`src/rtl/id_hazard_controller.sv`:
```
// Decode-stage pipeline sequencer for the 5-stage MIPS core.
// It keeps a small scoreboard of the instructions in EX and MEM. From that it
// raises load-use / RAW stalls, flushes wrong-path work on a taken branch, and
// freezes every pipeline register while data memory is busy.
module id_hazard_controller #(
  parameter bit FORWARDING = 1'b1,
  parameter int CNT_W      = 16
) (
  input  logic             clk,
  input  logic             rst_n,
  input  logic             i_id_valid,
  input  logic [4:0]       i_id_rs,
  input  logic [4:0]       i_id_rt,
  input  logic             i_id_uses_rt,
  input  logic [4:0]       i_id_dest,
  input  logic             i_id_regwrite,
  input  logic             i_id_memread,
  input  logic             i_mem_br_taken,
  input  logic             i_mem_busy,
  output logic             o_pc_write,
  output logic             o_if_id_write,
  output logic             o_if_id_flush,
  output logic             o_id_ex_bubble,
  output logic             o_ex_flush,
  output logic             o_pipe_freeze,
  output logic             o_hazard_stall,
  output logic [CNT_W-1:0] o_stall_cycles
);

  typedef enum logic {
    ST_RUN    = 1'b0,
    ST_FREEZE = 1'b1
  } state_t;

  state_t r_state;
  state_t w_state_next;

  logic       r_ex_valid;
  logic       r_ex_regwrite;
  logic       r_ex_memread;
  logic [4:0] r_ex_dest;
  logic       r_mem_valid;
  logic       r_mem_regwrite;
  logic       r_mem_memread;
  logic [4:0] r_mem_dest;

  logic [CNT_W-1:0] r_stall_cycles;

  logic w_ex_match;
  logic w_mem_match;
  logic w_hazard;
  logic w_pc_write;
  logic w_if_id_write;
  logic w_if_id_flush;
  logic w_id_ex_bubble;
  logic w_ex_flush;
  logic w_pipe_freeze;
  logic w_hazard_stall;

  // Compare the ID source registers against the EX and MEM destinations.
  // A bubble or a write to $zero never produces a dependency.
  always_comb begin
    w_ex_match  = r_ex_valid & r_ex_regwrite & (r_ex_dest != 5'd0) &
                  ((r_ex_dest == i_id_rs) | (i_id_uses_rt & (r_ex_dest == i_id_rt)));
    w_mem_match = r_mem_valid & r_mem_regwrite & (r_mem_dest != 5'd0) &
                  ((r_mem_dest == i_id_rs) | (i_id_uses_rt & (r_mem_dest == i_id_rt)));
    if (FORWARDING)
      w_hazard = i_id_valid & w_ex_match & r_ex_memread;
    else
      w_hazard = i_id_valid & (w_ex_match | w_mem_match);
  end

  // Next state and pipeline controls; busy memory beats a taken branch, which
  // beats a hazard. Leaving FREEZE, that same cycle behaves exactly like RUN.
  always_comb begin
    w_state_next   = r_state;
    w_pc_write     = 1'b1;
    w_if_id_write  = 1'b1;
    w_if_id_flush  = 1'b0;
    w_id_ex_bubble = 1'b0;
    w_ex_flush     = 1'b0;
    w_pipe_freeze  = 1'b0;
    w_hazard_stall = 1'b0;

    case (r_state)
      ST_RUN:    if (i_mem_busy)  w_state_next = ST_FREEZE;
      ST_FREEZE: if (!i_mem_busy) w_state_next = ST_RUN;
      default:   w_state_next = ST_RUN;
    endcase

    if (i_mem_busy) begin
      w_pipe_freeze = 1'b1;
      w_pc_write    = 1'b0;
      w_if_id_write = 1'b0;
    end else if (i_mem_br_taken) begin
      w_if_id_flush  = 1'b1;
      w_id_ex_bubble = 1'b1;
      w_ex_flush     = 1'b1;
    end else if (w_hazard) begin
      w_pc_write     = 1'b0;
      w_if_id_write  = 1'b0;
      w_id_ex_bubble = 1'b1;
      w_hazard_stall = 1'b1;
    end

    if (!rst_n) begin
      w_state_next   = ST_RUN;
      w_pc_write     = 1'b0;
      w_if_id_write  = 1'b0;
      w_if_id_flush  = 1'b0;
      w_id_ex_bubble = 1'b1;
      w_ex_flush     = 1'b0;
      w_pipe_freeze  = 1'b0;
      w_hazard_stall = 1'b0;
    end
  end

  // State register.
  always_ff @(posedge clk or negedge rst_n) begin
    if (!rst_n)
      r_state <= ST_RUN;
    else
      r_state <= w_state_next;
  end

  // Shift ID into the EX/MEM scoreboard unless frozen; a bubble enters as invalid.
  always_ff @(posedge clk or negedge rst_n) begin
    if (!rst_n) begin
      r_ex_valid     <= 1'b0;
      r_ex_regwrite  <= 1'b0;
      r_ex_memread   <= 1'b0;
      r_ex_dest      <= 5'd0;
      r_mem_valid    <= 1'b0;
      r_mem_regwrite <= 1'b0;
      r_mem_memread  <= 1'b0;
      r_mem_dest     <= 5'd0;
    end else if (!w_pipe_freeze) begin
      r_mem_valid    <= r_ex_valid;
      r_mem_regwrite <= r_ex_regwrite;
      r_mem_memread  <= r_ex_memread;
      r_mem_dest     <= r_ex_dest;
      r_ex_valid     <= i_id_valid & ~w_id_ex_bubble;
      r_ex_regwrite  <= i_id_regwrite;
      r_ex_memread   <= i_id_memread;
      r_ex_dest      <= i_id_dest;
    end
  end

  // Saturating count of cycles lost to hazard stalls or memory freezes.
  always_ff @(posedge clk or negedge rst_n) begin
    if (!rst_n)
      r_stall_cycles <= '0;
    else if ((w_hazard_stall | w_pipe_freeze) && (r_stall_cycles != '1))
      r_stall_cycles <= r_stall_cycles + {{(CNT_W-1){1'b0}}, 1'b1};
  end

  assign o_pc_write     = w_pc_write;
  assign o_if_id_write  = w_if_id_write;
  assign o_if_id_flush  = w_if_id_flush;
  assign o_id_ex_bubble = w_id_ex_bubble;
  assign o_ex_flush     = w_ex_flush;
  assign o_pipe_freeze  = w_pipe_freeze;
  assign o_hazard_stall = w_hazard_stall;
  assign o_stall_cycles = r_stall_cycles;

endmodule

```
`config.mk`:
```
export PLATFORM = asap7
export DESIGN_NAME = id_hazard_controller
export DESIGN_NICKNAME = d
export VERILOG_FILES = /design/src/rtl/id_hazard_controller.sv
export SDC_FILE = /design/constraint.sdc
export NUM_CORES = 1
export LEC_CHECK = 0
export BUFFER_PORTS_ARGS = -buffer_cell BUFx2_ASAP7_75t_R
export CAP_MARGIN = 20
export CORE_ASPECT_RATIO = 1.5
export CORE_MARGIN = 1
export CORE_UTILIZATION = 48
export CORNER = WC
export CTS_CLUSTER_DIAMETER = 5
export DETAILED_ROUTE_END_ITERATION = 8
export PLACE_DENSITY = 0.78
export SLEW_MARGIN = 40
export SYNTH_ARGS = -nofsm -noshare
export SYNTH_HDL_FRONTEND = slang
export SYNTH_SLANG_ARGS = --single-unit
```
`constraint.sdc`:
```
# times in ps, capacitances in fF
create_clock -name clk -period 480 [get_ports clk]
set_input_delay 0 -clock clk [delete_from_list [all_inputs] [get_ports clk]]
set_output_delay 0 -clock clk [all_outputs]
set_load 5 [all_outputs]
```
==> results of run 1 <==
## flip-flops by register name (all words and copies together), names as in the netlist
signal          flops
r_ex_valid          1
r_ex_regwrite       1
o_stall_cycles     16
r_ex_memread        1
r_ex_dest           5
## synthesized netlist by cell type (3+ instances only)
library cell,number,area [µm²]
AO21x1,9,0.787
XNOR2x1,6,1.05
AND4x1,6,0.612
AND3x1,5,0.437
XOR2x2,8,1.28
AOI21x1,3,0.350
INVx1,21,0.919
DFFASRHQNx1,24,9.10
NAND2x1,4,0.350
INVx2,3,0.175
OR4x1,3,0.306
NOR2x1,15,1.31
XNOR2x2,5,0.802
BUFx2,5,0.365
## cell families (layout without fill, tap and decap cells)
group	count (synthesis)	count (layout)	synth area share
simple gates	47	47	0.215
other cells	1	24	0.00210
compound gates	21	21	0.113
buf+inv	30	129	0.0826
flops	24	24	0.437
xor+xnor	19	19	0.151
## critical path, cell delays in order (launching register included)
cell and delay [ps]:
DFFASRHQNx1 107, BUFx3 40, OA22x2 39, AND4x1 24, AO32x2 60, BUFx6f 32
NAND2x2 14, AND3x1 46, NOR2x1 18, BUFx3 37
## report_power, final
part | total (µW) | internal, µW | switching (µW)
logic | 109 | 47.6 | 61.2
clock network | 19.7 | 5.83 | 13.9
registers | 67.0 | 59.9 | 7.08
## how the worst max path moves through the flow
stage | from | to | slack [ps] | cells past startpoint
2_1_floorplan | r_ex_dest[1] | o_stall_cycles[6] | 5 | 7
3_3_place_gp | r_ex_dest[2] | o_stall_cycles[4] | 16 | 6
3_5_place_dp | r_ex_dest[2] | o_stall_cycles[6] | 10 | 6
4_1_cts | r_ex_dest[1] | o_id_ex_bubble | -8 | 9
5_1_grt | r_ex_dest[1] | o_id_ex_bubble | -23 | 9
6_report | r_ex_dest[1] | o_id_ex_bubble | -9 | 9
## final cells by class
type / count / share of cell area
multi-input cells: 87 / 0.323
inverters: 24 / 0.0353
clock buffers: 3 / 0.00706
repair buffers: 101 / 0.250
clock inverters: 1 / 0.00235
tie cells: 24 / 0.0339
flip-flops and latches: 24 / 0.294
well taps: 58 / 0.0546
## metrics by stage
stage	setup WS [ps]	TNS (ps)	hold slack [ps]	instances	power, µW
after global routing	-22.9	-247	11.4	322	203
final	-9.46	-54.3	12.8	322	196
after floorplan	4.87	0	-28.2	165	139
after CTS	-7.56	-15.2	9.94	322	197
after global placement	16.0	0	-1.47	283	171
after detailed placement	9.62	0	-1.31	283	172
## repair_timing
action                     4_1_cts  5_1_grt
gates cloned                     0        0
hold buffers                    29        0
pin swaps                        7        2
resized for setup               14        4
hold endpoints to repair        32        0
setup endpoints to repair        3       18
setup buffers                    6        0
## per-layer routing
metal  share of wire  vias to the layer above  wire (µm)  global-route usage
M7                 0                        -          0                   0
M1                 -                      674          -                   -
M3              0.54                       77        230               0.167
M5             0.028                        0         12              0.0180
M6                 0                        0          0                   0
M4             0.092                       17         39              0.0246
M2              0.33                      887        140               0.144
==> run metrics, run 1 <==
status complete, but fails checks; failing checks setup timing; FF+latch area 9.10 µm²; DR vias 1,655; number of global-route vias before repair 1,701; part of the Yosys area used for sequential elements 0.437; crit-path max FO 3; clock sink count 24; final number of hold-violating endpoints 0; Main synth FF type DFFASRHQNx1; Die Wd 7.38 µm; Port Buffers 45; Avg WL per Cell 1.31 µm; Slew Limit Fails 0; Worst Path Arrival 489 ps; Die H 10.1 µm; Initial Util 0.497; Least-Margin Pin Slew 151 ps; CP Class register to output pin; DP Area 27.7 µm²; Iter 0 DRT Violations 26; Cells after Synth 142; Die ar. 74.3 µm²; Final ANT Viol Nets 0; Crit Reg-Reg Startpoint r_ex_dest[1]; most common cell after layout, fill and taps aside BUFx2; Max clock buf depth 2; routability congestion estimate from global placement 0.510; fillers 204; Startpoint Class register; most frequent cells in the layout BUFx2 (94), DFFASRHQNx1 (24), TIEHIx1 (24); pwr/cell area 6320 nW/µm²; CTS root buf BUFx2; YS warnings 1; post-route minimum period 489 ps; setup violators final 10; site row count 29; Boundary Pins 46; fraction of layout cells with a size suffix above 1 0.519; DP Wirelength 318 µm; final WL 423 µm; final worst setup slack -9.46 ps; post-synth cell types 32; reg2reg path depth 7; Post-synth ARST share 1.00; post-route core utilization 0.740; worst vdd ir 2.96 mV; gr usage total 0.0737; TritonCTS clock tree built; Core Area 41.9 µm²; worst endpoint required time 480 ps; RSZ-0062 raised after global routing true; Nets 288; DRC 0; clk_skew 8.71 ps; clock-pin slew on the worst setup and hold paths 65 ps; period utilization 1.02; MaxCap Viol Count 0; Layout area overhead 48.8%; Overflow after GRT 0; Fmax 2.04 GHz; Max-slew headroom 0.528; H-tree lvl count 1; Clk Latency, worst-skew pair 73 ps; Worst Hold Class primary input to async pin; largest net degree at the start of global routing 24; area of the multi-input gates 10.0 µm²; Setup crit end kind output pin; reg-to-reg slack, setup -8 ps; synthesized area per cell 0.147 µm²; number of buffers created by CTS 3; R2R Path End o_stall_cycles[8]; Antenna Cells 0; first-pass GRT wire length 706 µm; Detailed Routing Iterations Pass 1 2; Mapped Area 20.8 µm²; Final Instance Area 31.0 µm²; #FFs+latches synth 24; vias per cell 5.14; static leakage 0.321 µW
(Power assumes the default switching activity.)
==> run 2: changes to the inputs <==
--- a/config.mk
+++ b/config.mk
@@ -14,6 +14,7 @@
 export CTS_CLUSTER_DIAMETER = 5
 export DETAILED_ROUTE_END_ITERATION = 8
 export PLACE_DENSITY = 0.78
+export SETUP_SLACK_MARGIN = 15.0
 export SLEW_MARGIN = 40
 export SYNTH_ARGS = -nofsm -noshare
 export SYNTH_HDL_FRONTEND = slang
==> run 2 against run 1 <==
Compared with the run above: the run still ends with setup timing unresolved; highest routed layer unchanged; worst hold slack got worse by 10 ps; sequential cell count unchanged; clock skew decreased by 0.085 ps; final cell count shrank 1.9%; die area did not move; largest cell class unchanged; core utilization unchanged; largest power group unchanged; clock power grew 21%.
==> run metrics, run 2 (synthesis results as in run 1) <==
Hold Path Stages 4; clk_skew 8.62 ps (was 8.71 ps); clock sink count 24 (unchanged); Slew Limit Fails 0 (unchanged); reg2reg path depth 7 (unchanged); worst path bufs/invs 3 (unchanged); CP max stage cell DFFASRHQNx1 (unchanged); status complete, but fails checks (unchanged); post-route core utilization 0.740 (unchanged); Die Wd 7.38 µm (unchanged); Max clock buf depth 2 (unchanged); Overflow after GRT 0 (unchanged); largest net degree at the start of global routing 24 (unchanged); worst stage delay on the critical path 107 ps (about the same); most frequent cells in the layout BUFx2 (87), DFFASRHQNx1 (24), TIEHIx1 (24) (was BUFx2 (94), DFFASRHQNx1 (24), TIEHIx1 (24)); gr usage total 0.0734 (was 0.0737); post-route minimum period 493 ps (was 489 ps); Worst Path Arrival 493 ps (was 489 ps); Largest register FFs 16 (unchanged); fillers 212 (was 204); Setup crit end kind output pin (unchanged); RSZ-0062 raised after global routing true (unchanged); Port Buffers 45 (unchanged); area of the multi-input gates 10.3 µm² (was 10.0 µm²); DP Area 27.6 µm² (was 27.7 µm²); number of global-route vias before repair 1,716 (was 1,701); Core Area 41.9 µm² (unchanged); failing checks setup timing (unchanged); WP depth 9 (unchanged); Boundary Pins 46 (unchanged); DP Wirelength 313 µm (was 318 µm); Die H 10.1 µm (unchanged); static leakage 0.330 µW (was 0.321 µW); FF+latch area 9.10 µm² (unchanged); worst endpoint required time 480 ps (about the same); setup violators final 6 (was 10); Initial Util 0.497 (unchanged); routability congestion estimate from global placement 0.499 (was 0.510); critical-path cell list BUFx3 > OA22x2 > AND4x1 > AO32x2 > BUFx6f > NAND2x2 > AND3x1 > NOR2x1 > BUFx3 (unchanged); Clk Latency, worst-skew pair 72 ps (was 73 ps); crit-path max FO 3 (unchanged); Final ANT Viol Nets 0 (unchanged); Final Instance Area 31.0 µm² (unchanged); final number of hold-violating endpoints 0 (unchanged); most frequent CP cell BUFx3 (unchanged); Iter 0 DRT Violations 72 (was 26); Avg WL per Cell 1.37 µm (was 1.31 µm); Layout area overhead 48.8% (unchanged); Die ar. 74.3 µm² (unchanged); Fmax 2.03 GHz (was 2.04 GHz); Antenna Cells 0 (unchanged); Startpoint Class register (unchanged); reg-to-reg slack, setup -2 ps (was -8 ps); DRC 0 (unchanged); TritonCTS clock tree built (unchanged); Nets 282 (was 288); pwr/cell area 6420 nW/µm² (was 6320 nW/µm²); clock-pin slew on the worst setup and hold paths 59 ps (was 65 ps); Max-slew headroom 0.520 (was 0.528); MaxCap Viol Count 0 (unchanged); CTS root buf BUFx2 (unchanged); Detailed Routing Iterations Pass 1 2 (unchanged); DR vias 1,665 (was 1,655); pre-CTS worst setup slack 7.15 ps (was 9.62 ps); first-pass GRT wire length 712 µm (was 706 µm); final WL 432 µm (was 423 µm); number of buffers created by CTS 3 (unchanged); site row count 29 (unchanged); most common cell after layout, fill and taps aside BUFx2 (unchanged); fraction of layout cells with a size suffix above 1 0.508 (was 0.519); worst vdd ir 3.70 mV (was 2.96 mV); H-tree lvl count 1 (unchanged); CP Class register to output pin (unchanged); vias per cell 5.27 (was 5.14); Least-Margin Pin Slew 154 ps (was 151 ps); Worst Hold Class primary input to register (was primary input to async pin); final worst setup slack -12.8 ps (was -9.46 ps); period utilization 1.03 (was 1.02); Top Family by Delay on Critical Path buffers and inverters (unchanged)
run 2: per-layer routing:
| metal | up-vias | routed length, µm | global-route usage |
|---|---|---|---|
| M6 | 0 | 0 | 0 |
| M1 | 662 | - | - |
| M3 | 94 | 230 | 0.162 |
| M4 | 19 | 44 | 0.0240 |
| M7 | - | 0 | 0 |
| M5 | 0 | 15 | 0.0163 |
| M2 | 890 | 142 | 0.151 |
run 2: cell type report:
cell class | instances | share of cell area
clock buffers | 4 | 0.0127
inverters | 24 | 0.0353
multi-input cells | 87 | 0.332
flip-flops and latches | 24 | 0.294
well taps | 58 | 0.0546
tie cells | 24 | 0.0339
repair buffers | 95 | 0.238
run 2: worst min-delay path: stages:
cell and delay [ps]:
BUFx2 23, BUFx2 26, BUFx2 27, AO21x1 30
run 2: what timing repair did:
action / CTS / global route
setup buffers: 7 / 2
hold endpoints to repair: 32 / 1
hold buffers: 21 / 1
pin swaps: 12 / 4
resized for setup: 17 / 4
endpoints found under the setup margin: 15 / 20
run 2: where the power goes:
part           total (µW)  switching, µW  internal (µW)  leakage [µW]
Combinational         107           60.7           46.4         0.261
Clock                23.9           13.3           10.5       0.00613
Sequential           67.8           7.80           59.9        0.0623
Total                 199           81.8            117         0.330
run 2: per-stage QoR:
step,cells,setup TNS (ps),power [µW],hold slack [ps]
after floorplan,165,0,139,-28.2
after global placement,281,0,170,-2.13
after detailed placement,281,0,171,-1.31
after CTS,313,-13.1,199,0.144
after global routing,316,-188,206,0.155
final,316,-28.8,199,2.50
run 2: final timing paths:
check / start / endpoint
worst max-delay path: r_ex_dest[1] / o_id_ex_bubble
worst min-delay path: i_id_dest[2] / r_ex_dest[2]
worst max register to register: r_ex_dest[1] / o_stall_cycles[8]
worst min register to register: o_stall_cycles[14] / o_stall_cycles[15]
max in group asynchronous: rst_n / r_ex_dest[2]
min in group asynchronous: rst_n / r_ex_valid
==> run 3: changes to the inputs <==
--- a/config.mk
+++ b/config.mk
@@ -9,9 +9,8 @@
 export CAP_MARGIN = 20
 export CORE_ASPECT_RATIO = 1.5
 export CORE_MARGIN = 1
-export CORE_UTILIZATION = 48
+export CORE_UTILIZATION = 50
 export CORNER = WC
-export CTS_CLUSTER_DIAMETER = 5
 export DETAILED_ROUTE_END_ITERATION = 8
 export PLACE_DENSITY = 0.78
 export SETUP_SLACK_MARGIN = 15.0
==> constraint.sdc (replaced) <==
# times in ps, capacitances in fF
create_clock -name clk -period 460 [get_ports clk]
set_input_delay 0 -clock clk [delete_from_list [all_inputs] [get_ports clk]]
set_output_delay 0 -clock clk [all_outputs]
set_load 1 [all_outputs]
==> run 3 against run 2 <==
Compared with the run above: non-clock buffer count is 5 higher; clock skew about the same; register-to-register slack worse by 8 ps; critical path depth fell by 1; the flow still finishes with violations (setup timing); first-iteration DRC count shrank 64%; highest routed layer unchanged; worst hold slack gained 1.4 ps; critical endpoint unchanged; via count up 1.8%; combinational power fell by 12%; core utilization increased by 4.8 points; power fell by 7.9%.
==> run metrics, run 3 (synthesis results as in run 1) <==
status complete, but fails checks (unchanged); failing checks setup timing (unchanged); period utilization 1.03; critical-path cell list XOR2x2 > AND4x1 > AO32x2 > BUFx6f > NAND2x2 > AND3x1 > NOR2x1 > BUFx3 (was BUFx3 > OA22x2 > AND4x1 > AO32x2 > BUFx6f > NAND2x2 > AND3x1 > NOR2x1 > BUFx3); reg-to-reg slack, setup -10 ps (was -2 ps); Final ANT Viol Nets 0 (unchanged); Die ar. 72.0 µm² (was 74.3 µm²); Startpoint Class register (unchanged); clk_skew 8.67 ps (was 8.62 ps); Port Buffers 45 (unchanged); worst vdd ir 2.34 mV (was 3.70 mV); final WL 469 µm (was 432 µm); most common cell after layout, fill and taps aside BUFx2 (unchanged); DR vias 1,695 (was 1,665); post-route core utilization 0.788 (was 0.740); Boundary Pins 46 (unchanged); crit-path max FO 4 (was 3); Max clock buf depth 2 (unchanged); Least-Margin Pin Slew 102 ps (was 154 ps); clock sink count 24 (unchanged); number of global-route vias before repair 1,760 (was 1,716); CP Class register to output pin (unchanged); net switching power 65.7 µW (was 81.8 µW); number of buffers created by CTS 3 (unchanged); CP max stage cell DFFASRHQNx1 (unchanged); Net Sw Frac 0.359 (was 0.411); Detailed Routing Iterations Pass 1 2 (unchanged); logic gate share of total power 0.515 (was 0.540); Setup TNS -75.0 ps (was -28.8 ps); routability congestion estimate from global placement 0.529 (was 0.499); worst endpoint required time 460 ps (was 480 ps); Flop pwr share 0.383 (was 0.340); Avg WL per Cell 1.47 µm (was 1.37 µm); Clk Latency, worst-skew pair 72 ps (about the same); Setup crit end kind output pin (unchanged); worst stage delay on the critical path 124 ps (was 107 ps); Max-slew headroom 0.680 (was 0.520); post-route minimum period 474 ps; site row count 28 (was 29); Layout area overhead 49.9% (was 48.8%); MaxCap Viol Count 0 (unchanged); final worst setup slack -14.3 ps (was -12.8 ps); static leakage 0.328 µW (was 0.330 µW); Core Area 39.6 µm² (was 41.9 µm²); Antenna Cells 0 (unchanged); Die Wd 7.27 µm (was 7.38 µm); DRC 0 (unchanged); clock-pin slew on the worst setup and hold paths 60 ps (was 59 ps); TritonCTS clock tree built (unchanged); final number of hold-violating endpoints 0 (unchanged); largest net degree at the start of global routing 17 (was 24); first-pass GRT wire length 735 µm (was 712 µm); DP Wirelength 351 µm (was 313 µm); Fmax 2.11 GHz; Overflow after GRT 0 (unchanged); Die H 9.90 µm (was 10.1 µm); vias per cell 5.31 (was 5.27); Clk pwr share 0.102 (was 0.120); most frequent cells in the layout BUFx2 (89), DFFASRHQNx1 (24), TIEHIx1 (24) (was BUFx2 (87), DFFASRHQNx1 (24), TIEHIx1 (24)); fraction of layout cells with a size suffix above 1 0.517 (was 0.508); CTS root buf BUFx2 (unchanged); Worst Path Arrival 474 ps (was 493 ps); Slew Limit Fails 0 (unchanged); gr usage total 0.0782 (was 0.0734); RSZ-0062 raised after global routing true (unchanged); Largest register FFs 16 (unchanged); Worst Hold Class primary input to async pin (was primary input to register); pwr/cell area 5870 nW/µm² (was 6420 nW/µm²); Top Family by Delay on Critical Path flip-flops (was buffers and inverters); Int Pwr 117 µW (about the same); Iter 0 DRT Violations 26 (was 72); Initial Util 0.526 (was 0.497); worst path bufs/invs 2 (was 3); Nets 288 (was 282); setup violators final 11 (was 6); H-tree lvl count 1 (unchanged)
[run 3: changes by cell type in the layout (fill, tap and decap cells not counted)]
cell,before,now
AND2x4,2,1
BUFx6f,5,3
BUFx3,6,11
BUFx2,87,89
AND2x2,1,2
BUFx8,1,0
AO31x2,1,2
[run 3: worst reg2reg max path, stage delays in order, from the launching register on]
cell and delay, ps:
DFFASRHQNx1 124, XOR2x2 64, AND4x1 42, AO32x2 51, BUFx6f 30, AO31x2 43
AND4x2 59, XNOR2x2 35
[run 3: what timing repair did]
item,in CTS,in global routing
pin swaps,13,19
resized for setup,10,6
setup buffers,5,5
hold buffers,22,1
cloned,0,1
endpoints found under the setup margin,17,21
endpoints found under the hold margin,20,1
[run 3: layer usage]
metal  wire length [µm]  track usage  vias up
M3                  251        0.176      107
M4                   53       0.0298       22
M1                    -            -      676
M2                  140        0.143      890
M6                    0            0        0
M7                    0            0        -
M5                   23       0.0297        0
[run 3: layout make-up]
type / count / area [µm²]
multi-input cells: 88 / 10.5
flip-flops and latches: 24 / 9.10
fillers: 180 / 8.38
repair buffers: 100 / 7.67
well taps: 56 / 1.63
inverters: 24 / 1.09
tie cells: 24 / 1.05
clock buffers: 3 / 0.219
[run 3: path summary, 6_finish.rpt]
path | from | end | cells after the start
max in group asynchronous | rst_n | o_stall_cycles[0] | 4
setup / recovery | r_ex_dest[2] | o_id_ex_bubble | 8
min in group clk | i_id_dest[4] | r_ex_dest[4] | 4
setup reg to reg | r_ex_dest[2] | o_stall_cycles[4] | 7
hold reg to reg | o_stall_cycles[14] | o_stall_cycles[15] | 1
hold / removal | rst_n | r_ex_memread | 4
[run 3: power groups by stage]
stage	clock network (µW)	registers, µW	logic, µW
2_1_floorplan	0	77.0	48.4
3_3_place_gp	0	71.3	87.5
3_5_place_dp	0	71.6	88.6
4_1_cts	18.9	70.2	93.2
5_1_grt	20.3	71.2	99.3
6_report	18.6	70.2	94.4
[run 3: stage by stage]
stage | power (µW) | setup slack (ps) | area [µm²] | hold WS (ps) | std cells
after floorplan | 125 | -1.85 | 22.0 | -28.2 | 165
after global placement | 159 | -0.503 | 28.0 | 18.0 | 283
after detailed placement | 160 | -3.23 | 28.0 | 18.6 | 283
after CTS | 182 | -12.4 | 30.4 | 2.09 | 313
after global routing | 191 | -25.3 | 31.2 | 0.785 | 319
final | 183 | -14.3 | 31.2 | 3.88 | 319
